Note: the PDK is modified. The flow below ran on ASAP7 with modified .lib files, in which the cells' delays, pin capacitances and power were randomly rescaled. The results are therefore not those of the original ASAP7. The other PDK files (.lef, .gds, wire RC) are unchanged.

--- config.mk ---
export PLATFORM = asap7
export DESIGN_NAME = gcbp_line_reader
export DESIGN_NICKNAME = d
export VERILOG_FILES = /design/src/rtl/gcbp_line_reader.sv
export SDC_FILE = /design/constraint.sdc
export NUM_CORES = 1
export LEC_CHECK = 0
export BUFFER_PORTS_ARGS = -buffer_cell BUFx2_ASAP7_75t_R
export CAP_MARGIN = 20
export CORE_ASPECT_RATIO = 1.75
export CORE_MARGIN = 0.75
export CORE_UTILIZATION = 55
export CORNER = WC
export CTS_CLUSTER_DIAMETER = 50
export DETAILED_ROUTE_END_ITERATION = 12
export PLACE_DENSITY = 0.8
export SLEW_MARGIN = 40
export SYNTH_ARGS = -nofsm -noshare
export SYNTH_HDL_FRONTEND = slang
export SYNTH_SLANG_ARGS = --single-unit
export WC_NLDM_LIB_FILES = /design/modified/asap7sc7p5t_AO_RVT_SS_nldm_211120.lib /design/modified/asap7sc7p5t_INVBUF_RVT_SS_nldm_220122.lib /design/modified/asap7sc7p5t_OA_RVT_SS_nldm_211120.lib /design/modified/asap7sc7p5t_SIMPLE_RVT_SS_nldm_211120.lib /design/modified/asap7sc7p5t_SEQ_RVT_SS_nldm_220123.lib
--- constraint.sdc ---
# times in ps, capacitances in fF
create_clock -name i_clk -period 960 [get_ports i_clk]
set_input_delay 144 -clock i_clk [delete_from_list [all_inputs] [get_ports i_clk]]
set_output_delay 144 -clock i_clk [all_outputs]
set_load 5 [all_outputs]
--- src/rtl/gcbp_line_reader.sv ---
// gcbp_line_reader
//
// Purpose:
//   Reads the GCBP lines of one sub-image back out of the sub-image BRAM
//   that the GCBP line generator fills, one BRAM word per line, and streams
//   them in ascending line order over a valid/ready handshake. BRAM reads are
//   pipelined behind a 2-entry output FIFO. With the consumer always ready,
//   the block delivers one line per cycle.
//
// Ports:
//   i_clk           clock
//   i_reset         asynchronous, active-high reset
//   i_start         single-cycle request to begin a read pass
//   i_subimage_sel  sub-image to read, sampled when i_start is accepted
//   o_busy          high from the accepted start until o_done
//   o_bram_addr     BRAM read address {subimage, line}
//   o_bram_en       BRAM read enable
//   i_bram_data     BRAM read data, valid one cycle after o_bram_en
//   o_line          line data (FIFO head)
//   o_line_idx      line number of o_line
//   o_line_last     o_line is the last line of the sub-image
//   o_line_valid    o_line / o_line_idx / o_line_last are valid
//   i_line_ready    consumer accepts; a transfer happens on valid && ready
//   o_done          one-cycle pulse when the pass completes
//
// Configuration macro:
//   GCBP_LINE_READER_BITREV_EN  when defined, every word is bit-reversed as it
//                               enters the FIFO, so the leftmost pixel of the
//                               sub-image lands on bit 0 of o_line.

module gcbp_line_reader #(
    parameter int  BRAM_DATA_WIDTH = 128,
    parameter int  NUM_LINES       = 128,
    parameter int  NUM_SUBIMAGES   = 4,
    localparam int C_LINE_BITS     = $clog2(NUM_LINES),
    localparam int C_SUB_BITS      = $clog2(NUM_SUBIMAGES)
) (
    input  logic                              i_clk,
    input  logic                              i_reset,
    input  logic                              i_start,
    input  logic [C_SUB_BITS-1:0]             i_subimage_sel,
    output logic                              o_busy,
    output logic [C_SUB_BITS+C_LINE_BITS-1:0] o_bram_addr,
    output logic                              o_bram_en,
    input  logic [BRAM_DATA_WIDTH-1:0]        i_bram_data,
    output logic [BRAM_DATA_WIDTH-1:0]        o_line,
    output logic [C_LINE_BITS-1:0]            o_line_idx,
    output logic                              o_line_last,
    output logic                              o_line_valid,
    input  logic                              i_line_ready,
    output logic                              o_done
);

    localparam int ADDR_BITS = C_SUB_BITS + C_LINE_BITS;

    typedef enum logic [1:0] {
        S_IDLE  = 2'd0,
        S_READ  = 2'd1,
        S_DRAIN = 2'd2
    } state_t;

    state_t                      state_q, state_d;
    logic [C_SUB_BITS-1:0]       sub_q, sub_d;
    logic [C_LINE_BITS:0]        issue_cnt_q, issue_cnt_d;
    logic                        inflight_q, inflight_d;
    logic [C_LINE_BITS-1:0]      inflight_idx_q, inflight_idx_d;
    logic [ADDR_BITS-1:0]        last_addr_q, last_addr_d;

    logic [BRAM_DATA_WIDTH-1:0]  fifo_data_q [2];
    logic [BRAM_DATA_WIDTH-1:0]  fifo_data_d [2];
    logic [C_LINE_BITS-1:0]      fifo_idx_q  [2];
    logic [C_LINE_BITS-1:0]      fifo_idx_d  [2];
    logic [1:0]                  fifo_last_q, fifo_last_d;
    logic                        wr_ptr_q, wr_ptr_d;
    logic                        rd_ptr_q, rd_ptr_d;
    logic [1:0]                  count_q, count_d;

    logic                        pop;
    logic                        issue;
    logic [1:0]                  outstanding;
    logic [C_LINE_BITS-1:0]      issue_line;
    logic [BRAM_DATA_WIDTH-1:0]  push_word;

    // The word entering the FIFO is optionally bit-reversed here so the
    // reversal costs no extra pipeline stage.
`ifdef GCBP_LINE_READER_BITREV_EN
    always_comb begin
        push_word = '0;
        for (int i = 0; i < BRAM_DATA_WIDTH; i++) begin
            push_word[i] = i_bram_data[BRAM_DATA_WIDTH-1-i];
        end
    end
`else
    assign push_word = i_bram_data;
`endif

    // Occupancy plus the read in flight, after this cycle's transfer frees
    // its slot. Keeping this below 2 before issuing means the returning word
    // always has a free FIFO entry.
    assign pop         = (count_q != 2'd0) && i_line_ready;
    assign outstanding = count_q + {1'b0, inflight_q} - {1'b0, pop};
    assign issue_line  = issue_cnt_q[C_LINE_BITS-1:0];

    // The extra MSB of the issue counter marks "all lines issued" without
    // relying on the line index wrapping.
    assign issue = (state_q == S_READ) && !issue_cnt_q[C_LINE_BITS]
                   && (outstanding < 2'd2);

    // Control FSM and read issue.
    always_comb begin
        state_d        = state_q;
        sub_d          = sub_q;
        issue_cnt_d    = issue_cnt_q;
        inflight_d     = 1'b0;
        inflight_idx_d = inflight_idx_q;
        last_addr_d    = last_addr_q;
        o_done         = 1'b0;

        case (state_q)
            S_IDLE: begin
                if (i_start) begin
                    sub_d       = i_subimage_sel;
                    issue_cnt_d = '0;
                    state_d     = S_READ;
                end
            end
            S_READ: begin
                if (issue && (issue_line == {C_LINE_BITS{1'b1}})) begin
                    state_d = S_DRAIN;
                end
            end
            S_DRAIN: begin
                if ((count_q == 2'd0) && !inflight_q) begin
                    o_done  = 1'b1;
                    state_d = S_IDLE;
                end
            end
            default: begin
                state_d = S_IDLE;
            end
        endcase

        if (issue) begin
            issue_cnt_d    = issue_cnt_q + {{C_LINE_BITS{1'b0}}, 1'b1};
            inflight_d     = 1'b1;
            inflight_idx_d = issue_line;
            last_addr_d    = {sub_q, issue_line};
        end
    end

    // Two-entry FIFO: the word returning from BRAM is pushed together with
    // its line index and last flag; the head drives the outputs.
    always_comb begin
        fifo_data_d = fifo_data_q;
        fifo_idx_d  = fifo_idx_q;
        fifo_last_d = fifo_last_q;
        wr_ptr_d    = wr_ptr_q;
        rd_ptr_d    = rd_ptr_q;
        count_d     = outstanding;

        if (inflight_q) begin
            fifo_data_d[wr_ptr_q] = push_word;
            fifo_idx_d[wr_ptr_q]  = inflight_idx_q;
            fifo_last_d[wr_ptr_q] = (inflight_idx_q == {C_LINE_BITS{1'b1}});
            wr_ptr_d              = ~wr_ptr_q;
        end
        if (pop) begin
            rd_ptr_d = ~rd_ptr_q;
        end
    end

    // Reset abandons any pass: clearing inflight_q drops the word still
    // coming back from BRAM.
    always_ff @(posedge i_clk or posedge i_reset) begin
        if (i_reset) begin
            state_q        <= S_IDLE;
            sub_q          <= '0;
            issue_cnt_q    <= '0;
            inflight_q     <= 1'b0;
            inflight_idx_q <= '0;
            last_addr_q    <= '0;
            fifo_data_q[0] <= '0;
            fifo_data_q[1] <= '0;
            fifo_idx_q[0]  <= '0;
            fifo_idx_q[1]  <= '0;
            fifo_last_q    <= '0;
            wr_ptr_q       <= 1'b0;
            rd_ptr_q       <= 1'b0;
            count_q        <= '0;
        end else begin
            state_q        <= state_d;
            sub_q          <= sub_d;
            issue_cnt_q    <= issue_cnt_d;
            inflight_q     <= inflight_d;
            inflight_idx_q <= inflight_idx_d;
            last_addr_q    <= last_addr_d;
            fifo_data_q    <= fifo_data_d;
            fifo_idx_q     <= fifo_idx_d;
            fifo_last_q    <= fifo_last_d;
            wr_ptr_q       <= wr_ptr_d;
            rd_ptr_q       <= rd_ptr_d;
            count_q        <= count_d;
        end
    end

    // The address holds the last issued value whenever no read is issued.
    assign o_busy       = (state_q != S_IDLE);
    assign o_bram_en    = issue;
    assign o_bram_addr  = issue ? {sub_q, issue_line} : last_addr_q;
    assign o_line_valid = (count_q != 2'd0);
    assign o_line       = fifo_data_q[rd_ptr_q];
    assign o_line_idx   = fifo_idx_q[rd_ptr_q];
    assign o_line_last  = fifo_last_q[rd_ptr_q];

endmodule

--- asap7_excerpts/config.mk ---
# Some lines of asap7/config.mk
# A value set with ?= is a default, which the design's own settings replace.
export DONT_USE_CELLS          = *x1p*_ASAP7* *xp*_ASAP7*
export DONT_USE_CELLS          += SDF* ICG*
export IO_PLACER_H             ?= M4
export IO_PLACER_V             ?= M5
export PLACE_DENSITY ?= 0.60
export MIN_ROUTING_LAYER       ?= M2
export MIN_CLK_ROUTING_LAYER   ?= M4
export MAX_ROUTING_LAYER       ?= M7
--- asap7_excerpts/tech.lef ---
# Some lines of asap7/lef/asap7_tech_1x_201209.lef
LAYER M1
  TYPE ROUTING ;
  DIRECTION VERTICAL ;
  PITCH 0.036 ;
  WIDTH 0.018 ;
END M1
LAYER M2
  TYPE ROUTING ;
  DIRECTION HORIZONTAL ;
  WIDTH 0.018 ;
  PITCH 0.045 0.036 ;
END M2
LAYER M3
  TYPE ROUTING ;
  DIRECTION VERTICAL ;
  PITCH 0.036 ;
  WIDTH 0.018 ;
END M3
LAYER M4
  TYPE ROUTING ;
  DIRECTION HORIZONTAL ;
  PITCH 0.048 ;
  WIDTH 0.024 ;
END M4
LAYER M5
  TYPE ROUTING ;
  DIRECTION VERTICAL ;
  PITCH 0.048 ;
  WIDTH 0.024 ;
END M5
LAYER M6
  TYPE ROUTING ;
  DIRECTION HORIZONTAL ;
  PITCH 0.064 ;
  WIDTH 0.032 ;
END M6
LAYER M7
  TYPE ROUTING ;
  DIRECTION VERTICAL ;
  PITCH 0.064 ;
  WIDTH 0.032 ;
  TYPE ROUTING ;
  DIRECTION VERTICAL ;
END M7
# Some lines of asap7/lef/asap7sc7p5t_28_R_1x_220121a.lef
SITE asap7sc7p5t
  CLASS CORE ;
  SIZE 0.054 BY 0.270 ;
END asap7sc7p5t
--- asap7_excerpts/setRC.tcl ---
# Some lines of asap7/setRC.tcl
# Resistance in kohm and capacitance in fF, per um of wire. Final timing uses extracted values instead.
set_layer_rc -layer M2 -resistance 4.62311E-02 -capacitance 1.84542E-01
set_layer_rc -layer M3 -resistance 3.63251E-02 -capacitance 1.53955E-01
set_layer_rc -layer M4 -resistance 2.03083E-02 -capacitance 1.89434E-01
set_layer_rc -layer M5 -resistance 1.93005E-02 -capacitance 1.71593E-01
set_layer_rc -layer M6 -resistance 1.18619E-02 -capacitance 1.76146E-01
set_layer_rc -layer M7 -resistance 1.25311E-02 -capacitance 1.47030E-01
set_wire_rc -signal -resistance 3.23151E-02 -capacitance 1.73323E-01
set_wire_rc -clock -resistance 5.13971E-02 -capacitance 1.44549E-01
--- asap7_excerpts/modified/cells.lib ---
/* modified .lib (not the original values) */
/* Excerpt of the modified library that the flow read. Cells: for some kinds of gate, the type with
   the most total area after synthesis (run 1). It also covers part of the worst setup path after
   layout (run 1). Delay tables are given for some arcs of that path, cut to the rows and columns
   near its slews and loads. Of an arc's conditions, only those that set its delay on the path are
   kept. Further tables are examples, with their first few index points only. All files have the
   units and conditions of the first. Other cells, attributes and tables are omitted. */
/* /design/modified/asap7sc7p5t_AO_RVT_SS_nldm_211120.lib (modified) */
library (asap7sc7p5t_AO_RVT_SS_nldm_211120) {
  delay_model : table_lookup;
  capacitive_load_unit (1,ff);
  leakage_power_unit : "1pW";
  time_unit : "1ps";
  voltage_unit : "1V";
  nom_voltage : 0.63;
  lu_table_template (delay_template_7x7_x1) {
    variable_1 : input_net_transition;
    variable_2 : total_output_net_capacitance;
  }
  cell (AO221x1_ASAP7_75t_R) {
    area : 0.1458;
    pin (Y) {
      direction : output;
      function : "(A1 * A2) + (B1 * B2) + (C)";
      timing () {
        related_pin : "B2";
        timing_sense : positive_unate;
        timing_type : combinational;
        when : "(A1 * !A2 * B1 * !C)";
        cell_fall (delay_template_7x7_x1) {
          index_1 ("10, 20, 40");
          index_2 ("5.76, 11.52");
          values ( \
            "55.7888, 77.5869", \
            "57.5369, 79.3356", \
            "61.8093, 83.654" \
          );
        }
      }
    }
    pin (A1) {
      direction : input;
      capacitance : 0.340981;
      rise_capacitance : 0.338769;
      fall_capacitance : 0.340981;
    }
    pin (A2) {
      direction : input;
      capacitance : 0.315641;
      rise_capacitance : 0.314932;
      fall_capacitance : 0.315641;
    }
    pin (B1) {
      direction : input;
      capacitance : 0.377252;
      rise_capacitance : 0.377165;
      fall_capacitance : 0.377252;
    }
    pin (B2) {
      direction : input;
      capacitance : 0.351828;
      rise_capacitance : 0.351828;
      fall_capacitance : 0.348637;
    }
    pin (C) {
      direction : input;
      capacitance : 0.349358;
      rise_capacitance : 0.34609;
      fall_capacitance : 0.349358;
    }
  }
  cell (AOI21x1_ASAP7_75t_R) {
    area : 0.11664;
    leakage_power () {
      value : 4793.24;
    }
    pin (Y) {
      direction : output;
      function : "(!A1 * !B) + (!A2 * !B)";
    }
    pin (A1) {
      direction : input;
      capacitance : 0.802971;
      rise_capacitance : 0.796232;
      fall_capacitance : 0.802971;
    }
    pin (A2) {
      direction : input;
      capacitance : 0.690575;
      rise_capacitance : 0.690575;
      fall_capacitance : 0.68882;
    }
    pin (B) {
      direction : input;
      capacitance : 0.831753;
      rise_capacitance : 0.831753;
      fall_capacitance : 0.830107;
    }
  }
}
/* /design/modified/asap7sc7p5t_INVBUF_RVT_SS_nldm_220122.lib (modified) */
library (asap7sc7p5t_INVBUF_RVT_SS_nldm_211120) {
  lu_table_template (delay_template_7x7_x1) {
    variable_1 : input_net_transition;
    variable_2 : total_output_net_capacitance;
  }
  power_lut_template (power_template_7x7_x1) {
    variable_1 : input_transition_time;
    variable_2 : total_output_net_capacitance;
  }
  cell (BUFx2_ASAP7_75t_R) {
    area : 0.0729;
    leakage_power () {
      value : 2470.53;
    }
    pin (Y) {
      direction : output;
      function : "A";
      timing () {
        related_pin : "A";
        timing_sense : positive_unate;
        timing_type : combinational;
        cell_fall (delay_template_7x7_x1) {
          index_1 ("20, 40");
          index_2 ("1.44, 2.88, 5.76");
          values ( \
            "22.0821, 25.1967, 30.4898", \
            "26.7928, 29.9125, 35.1846" \
          );
        }
      }
      internal_power () {
        related_pin : "A";
        rise_power (power_template_7x7_x1) {
          index_1 ("5, 10");
          index_2 ("1.44, 2.88, 5.76");
          values ( \
            "0.119133, 0.124559, 0.128805", \
            "0.117486, 0.12273, 0.127022" \
          );
        }
      }
    }
    pin (A) {
      direction : input;
      capacitance : 0.349485;
      rise_capacitance : 0.349485;
      fall_capacitance : 0.349399;
    }
  }
  cell (INVx1_ASAP7_75t_R) {
    area : 0.04374;
    leakage_power () {
      value : 905.162;
    }
    pin (Y) {
      direction : output;
      function : "!A";
    }
    pin (A) {
      direction : input;
      capacitance : 0.405136;
      rise_capacitance : 0.405136;
      fall_capacitance : 0.404678;
    }
  }
  cell (INVx2_ASAP7_75t_R) {
    area : 0.05832;
    pin (Y) {
      direction : output;
      function : "!A";
      timing () {
        related_pin : "A";
        timing_sense : negative_unate;
        timing_type : combinational;
        cell_fall (delay_template_7x7_x1) {
          index_1 ("40, 80, 160");
          index_2 ("1.44, 2.88, 5.76, 11.52");
          values ( \
            "12.4737, 16.6678, 23.0024, 33.2362", \
            "16.8386, 22.7986, 31.6137, 44.4147", \
            "22.6599, 30.8702, 43.2636, 61.4283" \
          );
        }
      }
    }
    pin (A) {
      direction : input;
      capacitance : 0.776552;
      rise_capacitance : 0.776552;
      fall_capacitance : 0.775355;
    }
  }
}
/* /design/modified/asap7sc7p5t_OA_RVT_SS_nldm_211120.lib (modified) */
library (asap7sc7p5t_OA_RVT_SS_nldm_211120) {
  lu_table_template (delay_template_7x7_x1) {
    variable_1 : input_net_transition;
    variable_2 : total_output_net_capacitance;
  }
  power_lut_template (power_template_7x7_x1) {
    variable_1 : input_transition_time;
    variable_2 : total_output_net_capacitance;
  }
  cell (OA21x2_ASAP7_75t_R) {
    area : 0.10206;
    leakage_power () {
      value : 5315.8;
    }
    pin (Y) {
      direction : output;
      function : "(A1 * B) + (A2 * B)";
      timing () {
        related_pin : "A1";
        timing_sense : positive_unate;
        timing_type : combinational;
        cell_rise (delay_template_7x7_x1) {
          index_1 ("5, 10, 20");
          index_2 ("1.44, 2.88, 5.76");
          values ( \
            "24.4598, 29.1596, 37.3625", \
            "25.7, 30.4063, 38.6119", \
            "28.4964, 33.1802, 41.3921" \
          );
        }
      }
      internal_power () {
        related_pin : "B";
        when : "(!A1 * A2)";
        rise_power (power_template_7x7_x1) {
          index_1 ("5, 10, 20");
          index_2 ("1.44, 2.88, 5.76");
          values ( \
            "0.145913, 0.152323, 0.158295", \
            "0.143872, 0.150056, 0.156131", \
            "0.140424, 0.146023, 0.15209" \
          );
        }
      }
    }
    pin (A1) {
      direction : input;
      capacitance : 0.338583;
      rise_capacitance : 0.335498;
      fall_capacitance : 0.338583;
    }
    pin (A2) {
      direction : input;
      capacitance : 0.35833;
      rise_capacitance : 0.35833;
      fall_capacitance : 0.357816;
    }
    pin (B) {
      direction : input;
      capacitance : 0.350861;
      rise_capacitance : 0.350861;
      fall_capacitance : 0.346861;
    }
  }
}
/* /design/modified/asap7sc7p5t_SIMPLE_RVT_SS_nldm_211120.lib (modified) */
library (asap7sc7p5t_SIMPLE_RVT_SS_nldm_211120) {
  lu_table_template (delay_template_7x7_x1) {
    variable_1 : input_net_transition;
    variable_2 : total_output_net_capacitance;
  }
  cell (AND3x1_ASAP7_75t_R) {
    area : 0.08748;
    leakage_power () {
      value : 2502.95;
    }
    pin (Y) {
      direction : output;
      function : "(A * B * C)";
      timing () {
        related_pin : "A";
        timing_sense : positive_unate;
        timing_type : combinational;
        cell_rise (delay_template_7x7_x1) {
          index_1 ("5, 10");
          index_2 ("0.72, 1.44");
          values ( \
            "19.7414, 23.3327", \
            "20.4866, 24.0567" \
          );
        }
      }
    }
    pin (A) {
      direction : input;
      capacitance : 0.427961;
      rise_capacitance : 0.426696;
      fall_capacitance : 0.427961;
    }
    pin (B) {
      direction : input;
      capacitance : 0.398684;
      rise_capacitance : 0.398684;
      fall_capacitance : 0.391548;
    }
    pin (C) {
      direction : input;
      capacitance : 0.398068;
      rise_capacitance : 0.398068;
      fall_capacitance : 0.389552;
    }
  }
  cell (NAND2x1_ASAP7_75t_R) {
    area : 0.08748;
    leakage_power () {
      value : 2682.34;
    }
    pin (Y) {
      direction : output;
      function : "(!A) + (!B)";
    }
    pin (A) {
      direction : input;
      capacitance : 0.647429;
      rise_capacitance : 0.647429;
      fall_capacitance : 0.624694;
    }
    pin (B) {
      direction : input;
      capacitance : 0.647111;
      rise_capacitance : 0.647046;
      fall_capacitance : 0.647111;
    }
  }
  cell (NAND2x2_ASAP7_75t_R) {
    area : 0.1458;
    pin (Y) {
      direction : output;
      function : "(!A) + (!B)";
      timing () {
        related_pin : "B";
        timing_sense : negative_unate;
        timing_type : combinational;
        cell_rise (delay_template_7x7_x1) {
          index_1 ("40, 80, 160");
          index_2 ("5.76, 11.52, 23.04");
          values ( \
            "32.3775, 47.6173, 77.9327", \
            "43.334, 59.9215, 90.1", \
            "58.7988, 81.5387, 115.34" \
          );
        }
      }
    }
    pin (A) {
      direction : input;
      capacitance : 1.25385;
      rise_capacitance : 1.25385;
      fall_capacitance : 1.21123;
    }
    pin (B) {
      direction : input;
      capacitance : 1.33766;
      rise_capacitance : 1.33766;
      fall_capacitance : 1.33605;
    }
  }
  cell (NOR2x1_ASAP7_75t_R) {
    area : 0.08748;
    leakage_power () {
      value : 3313.7;
    }
    pin (Y) {
      direction : output;
      function : "(!A * !B)";
    }
    pin (A) {
      direction : input;
      capacitance : 0.658143;
      rise_capacitance : 0.639164;
      fall_capacitance : 0.658143;
    }
    pin (B) {
      direction : input;
      capacitance : 0.668958;
      rise_capacitance : 0.668958;
      fall_capacitance : 0.667752;
    }
  }
  cell (NOR2x2_ASAP7_75t_R) {
    area : 0.1458;
    pin (Y) {
      direction : output;
      function : "(!A * !B)";
      timing () {
        related_pin : "A";
        timing_sense : negative_unate;
        timing_type : combinational;
        cell_fall (delay_template_7x7_x1) {
          index_1 ("80, 160");
          index_2 ("1.44, 2.88, 5.76");
          values ( \
            "30.0793, 35.9824, 45.6286", \
            "41.811, 49.8206, 63.5114" \
          );
        }
      }
    }
    pin (A) {
      direction : input;
      capacitance : 1.26709;
      rise_capacitance : 1.23098;
      fall_capacitance : 1.26709;
    }
    pin (B) {
      direction : input;
      capacitance : 1.34905;
      rise_capacitance : 1.34905;
      fall_capacitance : 1.34729;
    }
  }
  cell (OR3x1_ASAP7_75t_R) {
    area : 0.08748;
    leakage_power () {
      value : 1634.37;
    }
    pin (Y) {
      direction : output;
      function : "(A) + (B) + (C)";
      timing () {
        related_pin : "A";
        timing_sense : positive_unate;
        timing_type : combinational;
        cell_rise (delay_template_7x7_x1) {
          index_1 ("5, 10, 20");
          index_2 ("0.72, 1.44, 2.88");
          values ( \
            "15.4006, 19.3022, 26.7783", \
            "16.7968, 20.7175, 28.2289", \
            "19.5811, 23.481, 30.907" \
          );
        }
      }
    }
    pin (A) {
      direction : input;
      capacitance : 0.450327;
      rise_capacitance : 0.450327;
      fall_capacitance : 0.44972;
    }
    pin (B) {
      direction : input;
      capacitance : 0.41894;
      rise_capacitance : 0.413533;
      fall_capacitance : 0.41894;
    }
    pin (C) {
      direction : input;
      capacitance : 0.419368;
      rise_capacitance : 0.412042;
      fall_capacitance : 0.419368;
    }
  }
  cell (TIEHIx1_ASAP7_75t_R) {
    area : 0.04374;
    leakage_power () {
      value : 2.24575;
    }
    pin (H) {
      direction : output;
      function : "1";
    }
  }
  cell (XNOR2x2_ASAP7_75t_R) {
    area : 0.16038;
    leakage_power () {
      value : 5346.33;
    }
    pin (Y) {
      direction : output;
      function : "(A * B) + (!A * !B)";
      timing () {
        related_pin : "A";
        timing_sense : positive_unate;
        timing_type : combinational;
        when : "B";
        cell_rise (delay_template_7x7_x1) {
          index_1 ("5, 10");
          index_2 ("1.44, 2.88, 5.76");
          values ( \
            "17.0797, 20.2318, 25.678", \
            "17.7885, 20.9417, 26.3885" \
          );
        }
      }
    }
    pin (A) {
      direction : input;
      capacitance : 0.902191;
      rise_capacitance : 0.901377;
      fall_capacitance : 0.902191;
    }
    pin (B) {
      direction : input;
      capacitance : 0.858791;
      rise_capacitance : 0.858791;
      fall_capacitance : 0.773648;
    }
  }
}
/* /design/modified/asap7sc7p5t_SEQ_RVT_SS_nldm_220123.lib (modified) */
library (asap7sc7p5t_SEQ_RVT_SS_nldm_220123) {
  lu_table_template (delay_template_7x7) {
    variable_1 : input_net_transition;
    variable_2 : total_output_net_capacitance;
  }
  power_lut_template (passive_power_template_7x1) {
    variable_1 : input_transition_time;
  }
  cell (DFFASRHQNx1_ASAP7_75t_R) {
    area : 0.37908;
    leakage_power () {
      value : 5365.88;
    }
    pin (QN) {
      direction : output;
      function : "IQN";
      timing () {
        related_pin : "CLK";
        timing_sense : non_unate;
        timing_type : rising_edge;
        cell_rise (delay_template_7x7) {
          index_1 ("10, 20, 40");
          index_2 ("11.52, 23.04, 46.08");
          values ( \
            "84.7931, 124.145, 202.503", \
            "86.7668, 126.119, 204.481", \
            "90.471, 129.869, 207.996" \
          );
        }
      }
    }
    pin (CLK) {
      direction : input;
      capacitance : 0.308127;
      rise_capacitance : 0.308127;
      fall_capacitance : 0.307711;
      internal_power () {
        when : "(!D * !RESETN * !SETN * !QN)";
        rise_power (passive_power_template_7x1) {
          index_1 ("5, 10, 20");
          values ( \
            "0.131606, 0.130632, 0.129088" \
          );
        }
      }
    }
    pin (D) {
      direction : input;
      capacitance : 0.374746;
      rise_capacitance : 0.374746;
      fall_capacitance : 0.370402;
    }
    pin (RESETN) {
      direction : input;
      capacitance : 0.499858;
      rise_capacitance : 0.499858;
      fall_capacitance : 0.497757;
    }
    pin (SETN) {
      direction : input;
      capacitance : 0.728751;
      rise_capacitance : 0.728751;
      fall_capacitance : 0.728389;
    }
    ff (IQN,IQNN) {
      clear : "!SETN";
      clocked_on : "CLK";
      next_state : "!D";
      preset : "!RESETN";
    }
  }
}
(results with the modified .lib)
Word-level counts from Yosys, hierarchy flattened
Cells that the tools add are included.
Word-level totals
  register bits after elaboration: 305
  bits in latches: 0
  RAM bits: 0
  memory bits (read-only): 0
  input bits: 134
  output and inout port bits: 149
  logic and storage cells: 81
  memories: 0
Operators by class
  add/sub/neg operators: 3
  multiply operators: 0
  divide/modulo/power cells: 0
  magnitude comparators: 7
  equality and inequality tests: 7
  shifts and indexed selects: 0
  mux-type cells: 28
  bitwise logic cells: 4
  reduce and logical (&&, ||, !) cells: 18
Operator list (number)
  two-way mux 128 bit: 4
  bitwise mux 256 bit: 1
  demux 128 bit (select 1 bit): 1
  two-way mux 7 bit: 4
  two-way mux 8 bit: 3
  bitwise mux 14 bit: 1
  equality test 7 bit, second input constant: 2
  two-way mux 9 bit: 1
  adder 8 x 1 -> 8 bit, second input constant: 1
  nonzero test 2 bit: 4
  demux 7 bit (select 1 bit): 1
  logical AND 1 bit: 7
  two-way mux 1 bit: 6
  two-way mux 2 bit: 3
  one-hot mux 2 bit (3 select lines): 1
  >= comparator 2 bit, second input constant: 2
  zero test 2 bit: 2
  < comparator 1 x 2 -> 1 bit, second input constant: 2
  != test 2 bit, second input constant: 2
  NOT 1 -> 2 bit: 2
  AND reduction 2 bit: 2
  AND reduction 3 bit: 1
  adder 2 x 1 -> 2 bit: 1
  bitwise mux 2 bit: 1
  10 further kinds: 12

Logic depth before layout (Yosys ltp)
Gate-level depths: netlist (run 1).
  word-level depth: 8
  depth in mapped cells: 8
  depth with buffers taken out: 5

Worst setup path after synthesis (run 1)
Ideal clock, no wire load.
  kind: input port to output port
  from: in i_line_ready
  to: out o_bram_addr[5]
  data arrival time: 315.7 ps
  required time: 816.0 ps
  path slack: 500.3 ps
  cell stages on the path: 6
  buffers on the path: 2
  path through: OA21x2 AO221x1 BUFx6f NAND2x2 BUFx2 AOI21x1
Between the ends
  word-level cells in the longest chain between the ends: 5
Ends and longest elaborated chain
  start, declared: line 50  | input logic i_line_ready,
  logical AND 1 bit: line 100  | assign pop = (count_q != 2'd0) && i_line_ready;
  subtractor 2 x 1 -> 2 bit: line 101  | assign outstanding = count_q + {1'b0, inflight_q} - {1'b0, pop};
  < comparator 2 bit: line 107  | && (outstanding < 2'd2);
  logical AND 1 bit: line 107
  two-way mux 9 bit
  end, declared: line 43  | output logic [C_SUB_BITS+C_LINE_BITS-1:0] o_bram_addr,
Every way passes these cells.

Worst setup path in the final report (run 1)
  from: reg inflight_q
  to: out o_bram_en
Between the ends
  word-level cells in the longest chain between the ends: 4
Ends and longest elaborated chain
  start, declared: line 65  | logic inflight_q, inflight_d;
  start signal, assigned: line 194  | inflight_q <= inflight_d;
  adder 2 x 1 -> 2 bit: line 101
  subtractor 2 x 1 -> 2 bit: line 101
  < comparator 2 bit: line 107
  logical AND 1 bit: line 107
  end, declared: line 44  | output logic o_bram_en,
Every way passes these cells.

The excerpt's cells in the synthesized netlist (run 1)
Cells by type
  DFFASRHQNx1: number 305, total area 115.619 um2
  OA21x2: number 405, total area 41.334 um2
  BUFx2: number 516, total area 37.616 um2
  NAND2x1: number 278, total area 24.319 um2
  OR3x1: number 130, total area 11.372 um2
  INVx1: number 152, total area 6.648 um2
  AOI21x1: number 23, total area 2.683 um2
  AND3x1: number 20, total area 1.750 um2
  AO221x1: number 6, total area 0.875 um2
  NOR2x1: number 5, total area 0.437 um2
  XNOR2x2: number 2, total area 0.321 um2
  NAND2x2: number 1, total area 0.146 um2
  NOR2x2: number 1, total area 0.146 um2
  INVx2: number 1, total area 0.058 um2
  TIEHIx1: number 1, total area 0.044 um2
  other types (12): number 31, total area 3.266 um2
  total: number 1877, total area 246.635 um2

Cell delays on the worst setup path of the routed design (run 1)
Extracted parasitics: loads include the wires, and delays are computed at the effective capacitance, not at the whole load.
Start of the path
  kind: flip-flop to output port
  launch clock arrival: 72.9 ps
Arcs
  DFFASRHQNx1: arc CLK -> QN, transitions rise -> rise, wire delay to the input 0.0 ps, input slew 12.9 ps, output load 13.84 fF, arc delay 91.8 ps
  NOR2x2: arc A -> Y, transitions rise -> fall, wire delay to the input 2.2 ps, input slew 117.7 ps, output load 0.48 fF, arc delay 31.0 ps
  AO221x1: arc B2 -> Y, transitions fall -> fall, wire delay to the input 0.0 ps, input slew 29.3 ps, output load 11.27 fF, arc delay 79.0 ps
  NAND2x2: arc B -> Y, transitions fall -> rise, wire delay to the input 3.4 ps, input slew 99.2 ps, output load 14.72 fF, arc delay 72.2 ps
  INVx2: arc A -> Y, transitions rise -> fall, wire delay to the input 3.8 ps, input slew 106.1 ps, output load 3.47 fF, arc delay 27.3 ps
  BUFx2: arc A -> Y, transitions fall -> fall, wire delay to the input 0.5 ps, input slew 31.2 ps, output load 5.35 fF, arc delay 32.1 ps
End of the path
  data arrival time: 416.6 ps
  required time: 816.0 ps
  path slack: 399.4 ps

(results with the modified .lib)
==> flow_metrics.tcl, run 1 <==
set metrics [dict create \
    cts_root_buf "BUFx8" \
    finalHoldViolations 0 \
    path_clk_slew_ps 13 \
    detail_route.first_pass.iterations 4 \
    finClkSkew_ps 5.751 \
    grt_overflow 0 \
    drive_above_1_share 0.3821 \
    routed_wl_um 4571 \
    power_density_mw_per_mm2 5974 \
    fin_crit_ps 560.6 \
    leakagePower_nw 3838 \
    ir_drop_v 0.004135 \
    vias 15070 \
    ys_async_sr_fraction 1.000 \
    slowest_stage "DFFASRHQNx1" \
    hold_ws_ps 41.13 \
    netlist_area_um2 246.6 \
    outcome "complete, no violations" \
    p_clk_frac 0.112 \
    tightest_slew_ps 157.6 \
    post-cts-setup-buffer-count 0 \
    layout_commonest_cell "OA21x2" \
    hp-start "last_addr_q[6]" \
    swShare 0.4254 \
    p_int_uw 897.3 \
    wl_per_cell_um 2.063 \
    die_area_um2 516.7 \
    cts_tree "built" \
    syn_inst 1877 \
    cp-start-kind "flip-flop" \
    period_share 0.5840 \
    placed_cell_area_um2 252.1 \
    regToRegSetupSlack_ps 600 \
    report.final.slew_viol_count 0 \
    ys_seq_area_frac 0.4688 \
    ys.warnings.count 1 \
    critical_path.max_fanout 19 \
    core_area_um2 444.5 \
    cts_buffer_depth 3 \
    rsz0062_at_grt "no" \
    start_util 0.5548 \
    setup_viol 0 \
    cp.arrival_ps 417 \
    worstSkewPairLatency_ps 73 \
    drt-initial-drc-count 307 \
    via_per_inst 6.799 \
    cpPeakStageDelay_ps 92 \
    hpwl_um 2959 \
    required_ps 816 \
    nets 2132 \
    port_buffers 282 \
    cts-resized-gates 0 \
    ys_ff_latch 305 \
    hold_class "flip-flop to flip-flop" \
    min_to "last_addr_q[6]" \
    worstSetupStartpoint "inflight_q" \
    max_freq_ghz 1.784 \
    n_antenna_cell 0 \
    io_pins 283 \
    grt_pass1_vias 14470 \
    synth_top_flop_cell "DFFASRHQNx1" \
    ys_types 27 \
    final_cell_mix "405 x OA21x2, 305 x DFFASRHQNx1, 305 x TIEHIx1" \
    relSlewSlack 0.5074 \
    ant_nets 0 \
    ff_latch_area_um2 115.6 \
    crit_type "flip-flop to output port" \
    finish.utilization 0.5906 \
    htree_levels 1 \
    switching_power_uw 667.1 \
    multi_input_area_um2 86.11 \
    fill_cells 2237 \
    grt_max_degree 140 \
    die_w_um 17.51 \
    die_h_um 29.51 \
    grt_pass1_wl_um 7312 \
    p_comb_frac 0.631 \
    r2r_end "fifo_data_q[220]" \
    reg2regPathDepth 6 \
    maxCapViolations 0 \
    cts_made_buffers 19 \
    syn_area_per_cell_um2 0.1314 \
    end_kind "output port" \
    seq_power_share 0.257 \
    rows 103 \
    drc 0 \
    r2r-start "inflight_q" \
    cp_cell_sequence "NOR2x2 -> AO221x1 -> NAND2x2 -> INVx2 -> BUFx2" \
    timing.setup.tns_ps 0 \
    clock_sinks 305 \
    stdcell_area_um2 262.5 \
    syn_to_final_growth_pct 6.444 \
    hold_buffers 0 \
    grt_usage 0.1061 \
    holdPathStages 1 \
    gp_congestion 0.5418 \
]
==> worst max-delay path by stage <==
| stage | to | slack [ps] |
|---|---|---|
| final | o_bram_en | 399 |
| after global routing | o_bram_en | 379 |
| after CTS | o_bram_en | 401 |
| after detailed placement | o_bram_en | 410 |
| after global placement | o_bram_en | 415 |
| after floorplan | count_q[0] | 80 |
==> synthesized netlist by cell type, types with 3 or more instances <==
cell / instances / area share
AND2x2: 5 / 0.0018
AND3x1: 20 / 0.0071
AND4x1: 5 / 0.0021
AO21x1: 6 / 0.0021
AO221x1: 6 / 0.0035
AOI21x1: 23 / 0.011
BUFx2: 516 / 0.15
BUFx6f: 3 / 0.0018
DFFASRHQNx1: 305 / 0.47
INVx1: 152 / 0.027
NAND2x1: 278 / 0.099
NOR2x1: 5 / 0.0018
OA21x2: 405 / 0.17
OR3x1: 130 / 0.046
OR4x1: 3 / 0.0012
==> kinds of logic (layout without fill, tap and decap cells) <==
kind of cell	Yosys count	count (layout)	share of synthesized area
AO/OA/AOI/OAI	443	443	0.1856
XOR/XNOR	3	3	0.001951
buffers and inverters	673	502	0.1819
flip-flops	305	305	0.4688
other	1	305	0.0001773
AND/OR/NAND/NOR	452	452	0.1616
==> power by group through the flow <==
| stage | Combinational, mW | Sequential [mW] | Clock, mW |
|---|---|---|---|
| floorplan | 1.04 | 0.393 | 0 |
| global placement | 0.948 | 0.407 | 0 |
| detailed placement | 0.969 | 0.405 | 0 |
| CTS | 0.975 | 0.404 | 0.178 |
| global route | 1.04 | 0.413 | 0.187 |
| finish | 0.989 | 0.403 | 0.176 |
==> critical path, delay by kind of cell (launching register included) <==
family,cells,cell delay (ps)
compound gates,1,79
buf+inv,2,59
flops,1,92
simple gates,2,103
==> metal layers <==
layer / up-vias / wire, µm / global-route usage
M3: 998 / 2295 / 0.2200
M4: 139 / 589 / 0.03692
M6: 0 / 1 / 0
M5: 2 / 142 / 0.02214
M1: 5535 / - / -
M2: 8392 / 1542 / 0.2431
M7: - / 0 / 0
==> registers in the layout, summed over array words and instances (netlist names) <==
register and count:
count_q 2, fifo_data_q 256, fifo_idx_q 14, fifo_last_q 2, inflight_idx_q 7, inflight_q 1, issue_cnt_q 8, last_addr_q 9
rd_ptr_q 1, state_q 2, sub_q 2, wr_ptr_q 1
==> final cells by class <==
cell class / instances / share of cell area
Sequential cell: 305 / 0.4404
Multi-Input combinational cell: 898 / 0.3280
Timing Repair Buffer: 315 / 0.1043
Tie cell: 305 / 0.05082
Inverter: 154 / 0.02605
Clock buffer: 27 / 0.02477
Tap cell: 206 / 0.02288
Clock inverter: 6 / 0.002777
==> metrics by stage <==
stage | instances | setup WS, ps | power (mW)
2_1_floorplan | 2181 | 79.92 | 1.431
3_3_place_gp | 2163 | 415.5 | 1.355
3_5_place_dp | 2173 | 409.6 | 1.375
4_1_cts | 2206 | 400.5 | 1.557
5_1_grt | 2216 | 379.1 | 1.637
6_report | 2216 | 399.4 | 1.568
No activity file was read; power rests on OpenSTA's default activity.
==> inputs of run 2 (changes only) <==
==> constraint.sdc (replaced) <==
# times in ps, capacitances in fF
create_clock -name i_clk -period 580 [get_ports i_clk]
set_input_delay 87 -clock i_clk [delete_from_list [all_inputs] [get_ports i_clk]]
set_output_delay 87 -clock i_clk [all_outputs]
set_load 5 [all_outputs]
(results with the modified .lib)
==> flow_metrics.tcl, run 2 (same netlist as run 1, synthesis figures left out) <==
set metrics [dict create \
    rows 103 \
    cts_made_buffers 19 \
    grt_pass1_wl_um 7233 \
    die_area_um2 516.7 \
    p_clk_frac 0.111 \
    vias 15180 \
    timing.setup.tns_ps 0 \
    maxCapViolations 0 \
    gp_congestion 0.5693 \
    rsz0062_at_grt "no" \
    clock_sinks 305 \
    syn_to_final_growth_pct 5.569 \
    port_buffers 282 \
    critical_path.max_fanout 18 \
    die_h_um 29.51 \
    swShare 0.4307 \
    post-cts-setup-buffer-count 0 \
    start_util 0.5548 \
    max_freq_ghz 2.206 \
    cts_tree "built" \
    crit_type "flip-flop to output port" \
    cts_root_buf "BUFx8" \
    hold_class "primary input to asynchronous set/reset pin" \
    report.final.slew_viol_count 0 \
    grt_pass1_vias 14260 \
    outcome "complete, no violations" \
    r2r_end "fifo_data_q[164]" \
    finClkSkew_ps 6.689 \
    drt-initial-drc-count 297 \
    r2r-start "inflight_q" \
    regToRegSetupSlack_ps 241 \
    top_register "fifo_data_q" \
    finalHoldViolations 0 \
    n_antenna_cell 0 \
    relSlewSlack 0.4393 \
    path_clk_slew_ps 13 \
    cp.arrival_ps 366 \
    hpwl_um 2995 \
    setup_viol 0 \
    detail_route.first_pass.iterations 4 \
    tightest_slew_ps 179.4 \
    core_area_um2 444.5 \
    io_pins 283 \
    drive_above_1_share 0.3796 \
    worstSkewPairLatency_ps 75 \
    p_int_mw 1.463 \
    reg2regPathDepth 5 \
    die_w_um 17.51 \
    via_per_inst 6.875 \
    fill_cells 2236 \
    wl_per_cell_um 2.090 \
    cp-start-kind "flip-flop" \
    required_ps 493 \
    grt_overflow 0 \
    stdcell_area_um2 260.4 \
    seq_power_share 0.260 \
    end_kind "output port" \
    cts_buffer_depth 3 \
    placed_cell_area_um2 250.8 \
    grt_usage 0.1061 \
    htree_levels 1 \
    routed_wl_um 4614 \
    switching_power_mw 1.110 \
    top_regs "fifo_data_q x256, fifo_idx_q x14, last_addr_q x9" \
    layout_commonest_cell "OA21x2" \
    power_density_mw_per_mm2 9898 \
    leakagePower_nw 3779 \
    fin_crit_ps 453.2 \
    hold_buffers 0 \
    period_share 0.7815 \
    hold_ws_ps 25.33 \
    largest_reg_flops 256 \
    grt_max_degree 137 \
    ant_nets 0 \
    finish.utilization 0.5857 \
    nets 2123 \
    ir_drop_v 0.007022 \
    final_cell_mix "405 x OA21x2, 305 x DFFASRHQNx1, 305 x TIEHIx1" \
    p_comb_frac 0.629 \
    cts-resized-gates 0 \
    drc 0 \
]
## run 2: how the worst max path moves through the flow
stage	endpoint	cells after the start	start	slack, ps
floorplan	count_q[0]	1	i_reset	132
finish	o_bram_en	6	inflight_q	127
global route	o_bram_en	6	inflight_q	114
global placement	o_bram_en	7	i_line_ready	188
detailed placement	o_bram_en	7	i_line_ready	187
CTS	o_bram_en	6	inflight_q	131
## run 2: power groups by stage
stage / clock (mW) / combinational [mW] / sequential [mW]
floorplan: 0 / 1.72 / 0.647
global placement: 0 / 1.58 / 0.667
detailed placement: 0 / 1.59 / 0.673
CTS: 0.290 / 1.60 / 0.671
global route: 0.304 / 1.70 / 0.684
finish: 0.285 / 1.62 / 0.670
## run 2: metrics by stage
stage | setup WS, ps | instances | total power, mW
after floorplan | 132.0 | 2181 | 2.363
after global placement | 188.0 | 2166 | 2.245
after detailed placement | 186.7 | 2166 | 2.265
after CTS | 131.2 | 2200 | 2.562
after global routing | 114.3 | 2208 | 2.686
final | 126.8 | 2208 | 2.577
## run 2: routing by layer
metal  wire length, µm  vias to the layer above  GRT usage  part of all wire
M1                   -                     5518          -                 -
M5                 168                        0    0.02625             0.036
M4                 571                      144    0.03324              0.12
M3                2329                     1014     0.2208              0.50
M2                1544                     8503     0.2412              0.33
M7                   0                        -          0                 0
M6                   0                        0          0                 0
## run 2: critical path: stages, from the launching register on
cell	delay (ps)
DFFASRHQNx1	84
NOR2x2	29
AO221x1	39
BUFx6f	24
NAND2x2	49
INVx2	28
BUFx2	32
## run 2: layout make-up
class                   count  area [µm²]  share of cell area
flip-flops and latches    305       115.6              0.4441
clock buffers              22       5.919             0.02273
tie cells                 305       13.34             0.05124
multi-input cells         898       86.11              0.3307
repair buffers            306       25.46             0.09777
clock inverters            12       1.035            0.003976
well taps                 206       6.007             0.02307
inverters                 154       6.882             0.02643
==> inputs of run 3 (changes only) <==
--- a/config.mk
+++ b/config.mk
@@ -9,7 +9,7 @@
 export CAP_MARGIN = 20
 export CORE_ASPECT_RATIO = 1.75
 export CORE_MARGIN = 0.75
-export CORE_UTILIZATION = 55
+export CORE_UTILIZATION = 53
 export CORNER = WC
 export CTS_CLUSTER_DIAMETER = 50
 export DETAILED_ROUTE_END_ITERATION = 12
==> constraint.sdc (replaced) <==
# times in ps, capacitances in fF
create_clock -name i_clk -period 370 [get_ports i_clk]
set_input_delay 55.5 -clock i_clk [delete_from_list [all_inputs] [get_ports i_clk]]
set_output_delay 55.5 -clock i_clk [all_outputs]
set_load 5 [all_outputs]
(results with the modified .lib)
==> flow_metrics.tcl, run 3 (same netlist as run 1, synthesis figures left out) <==
set metrics [dict create \
    ir_drop_v 0.008507 \
    drc 0 \
    wl_per_cell_um 2.109 \
    gp_congestion 0.5641 \
    layout_commonest_cell "OA21x2" \
    hold_class "primary input to asynchronous set/reset pin" \
    worstSkewPairLatency_ps 74 \
    grt_max_degree 111 \
    r2r-start "inflight_q" \
    hpwl_um 3187 \
    cp_cell_sequence "AO21x1 -> AO221x1 -> BUFx6f -> AND3x1 -> AOI21x1 -> BUFx3" \
    core_area_um2 460.8 \
    vias 15110 \
    syn_to_final_growth_pct 5.545 \
    clock_sinks 305 \
    cts_tree "built" \
    r2r_end "fifo_data_q[149]" \
    n_antenna_cell 0 \
    cts_root_buf "BUFx8" \
    cpPeakStageDelay_ps 61 \
    timing.setup.tns_ps 0 \
    fill_cells 2318 \
    relSlewSlack 0.4783 \
    io_pins 283 \
    max_freq_ghz 2.802 \
    report.final.slew_viol_count 0 \
    final_cell_mix "405 x OA21x2, 305 x DFFASRHQNx1, 305 x TIEHIx1" \
    nets 2130 \
    maxCapViolations 0 \
    fin_crit_ps 356.9 \
    critical_path.max_fanout 16 \
    htree_levels 1 \
    drive_above_1_share 0.3817 \
    via_per_inst 6.816 \
    die_w_um 17.81 \
    worstSetupStartpoint "count_q[1]" \
    rsz0062_at_grt "no" \
    finalHoldViolations 0 \
    cts_made_buffers 19 \
    required_ps 315 \
    top_register "fifo_data_q" \
    multi_input_area_um2 86.12 \
    routed_wl_um 4675 \
    hold_ws_ps 9.065 \
    outcome "complete, no violations" \
    start_util 0.5352 \
    tightest_slew_ps 166.9 \
    cts_buffer_depth 3 \
    top_regs "fifo_data_q x256, fifo_idx_q x14, last_addr_q x9" \
    setup.worst_path.end "o_bram_addr[0]" \
    slowest_stage "DFFASRHQNx1" \
    hold_buffers 0 \
    ff_latch_area_um2 115.6 \
    grt_usage 0.1043 \
    die_area_um2 534.8 \
    power_density_mw_per_mm2 15450 \
    ant_nets 0 \
    grt_pass1_wl_um 7427 \
    largest_reg_flops 256 \
    cp-start-kind "flip-flop" \
    rows 105 \
    cp.arrival_ps 301 \
    detail_route.first_pass.iterations 4 \
    die_h_um 30.04 \
    reg2regPathDepth 5 \
    port_buffers 282 \
    crit_type "flip-flop to output port" \
    grt_overflow 0 \
    grt_pass1_vias 14540 \
    finish.utilization 0.5649 \
    period_share 0.9647 \
    setup_viol 0 \
    finClkSkew_ps 6.559 \
    path_clk_slew_ps 12 \
    drt-initial-drc-count 396 \
    leakagePower_nw 3763 \
    regToRegSetupSlack_ps 41 \
    end_kind "output port" \
]
-- run 3: cell count changes in the layout (fill, tap and decap cells not counted), sizes merged --
cell	before	now
BUF	328	336
INV	166	162
CKINVDC	0	1
-- run 3: routing by layer --
| metal | track usage | vias to the layer above | share of wire | wire, µm |
|---|---|---|---|---|
| M1 | - | 5530 | - | - |
| M2 | 0.2283 | 8402 | 0.33 | 1537 |
| M3 | 0.2217 | 1024 | 0.51 | 2399 |
| M4 | 0.03549 | 154 | 0.12 | 578 |
| M5 | 0.02459 | 0 | 0.034 | 159 |
| M6 | 0 | 0 | 0 | 0 |
| M7 | 0 | - | 0 | 0 |
-- run 3: worst max-delay path: cells and delay by family, from the launching register on --
kind	cells	cell delay (ps)
AND/OR/NAND/NOR	1	22
buffers and inverters	2	51
flip-flops	1	61
AO/OA/AOI/OAI	3	90
-- run 3: report_power, final --
| group | leakage (nW) | switching [mW] | internal [mW] |
|---|---|---|---|
| logic | 2510 | 1.34 | 1.19 |
| registers | 1070 | 0.186 | 0.861 |
| clock network | 182 | 0.205 | 0.237 |
| total | 3760 | 1.73 | 2.29 |
-- run 3: per-stage QoR --
step	total power, mW	cells	area, µm²	setup slack (ps)
after floorplan	3.702	2181	260.0	78.16
after global placement	3.542	2183	252.9	53.16
after detailed placement	3.580	2183	252.9	51.00
after CTS	4.042	2216	260.0	6.364
after global routing	4.197	2217	260.3	0.9204
final	4.023	2217	260.3	13.07
-- run 3: worst min-delay path by stage --
| stage | cells past startpoint | slack [ps] | startpoint | endpoint |
|---|---|---|---|---|
| after floorplan | 1 | 41 | fifo_idx_q[10] | fifo_idx_q[10] |
| after global placement | 1 | 41 | last_addr_q[4] | last_addr_q[4] |
| after detailed placement | 1 | 42 | last_addr_q[7] | last_addr_q[7] |
| after CTS | 2 | 9 | i_bram_data[100] | fifo_data_q[228] |
| after global routing | 2 | 6 | i_reset | fifo_data_q[170] |
| final | 2 | 9 | i_reset | fifo_data_q[38] |
-- run 3: repair_timing --
item                       4_1_cts  5_1_grt
pin swaps                        1        0
setup endpoints to repair       10        2
resized for setup                0        2
setup buffers                    1        0
-- run 3: final cells by class --
type                       instances  share of cell area
clock buffer                      23             0.02319
clock inverter                     9            0.003529
inverter                         154             0.02644
multi-input combinational        898              0.3309
sequential                       305              0.4442
tap                              210             0.02352
tie                              305             0.05125
timing repair buffer             313             0.09707
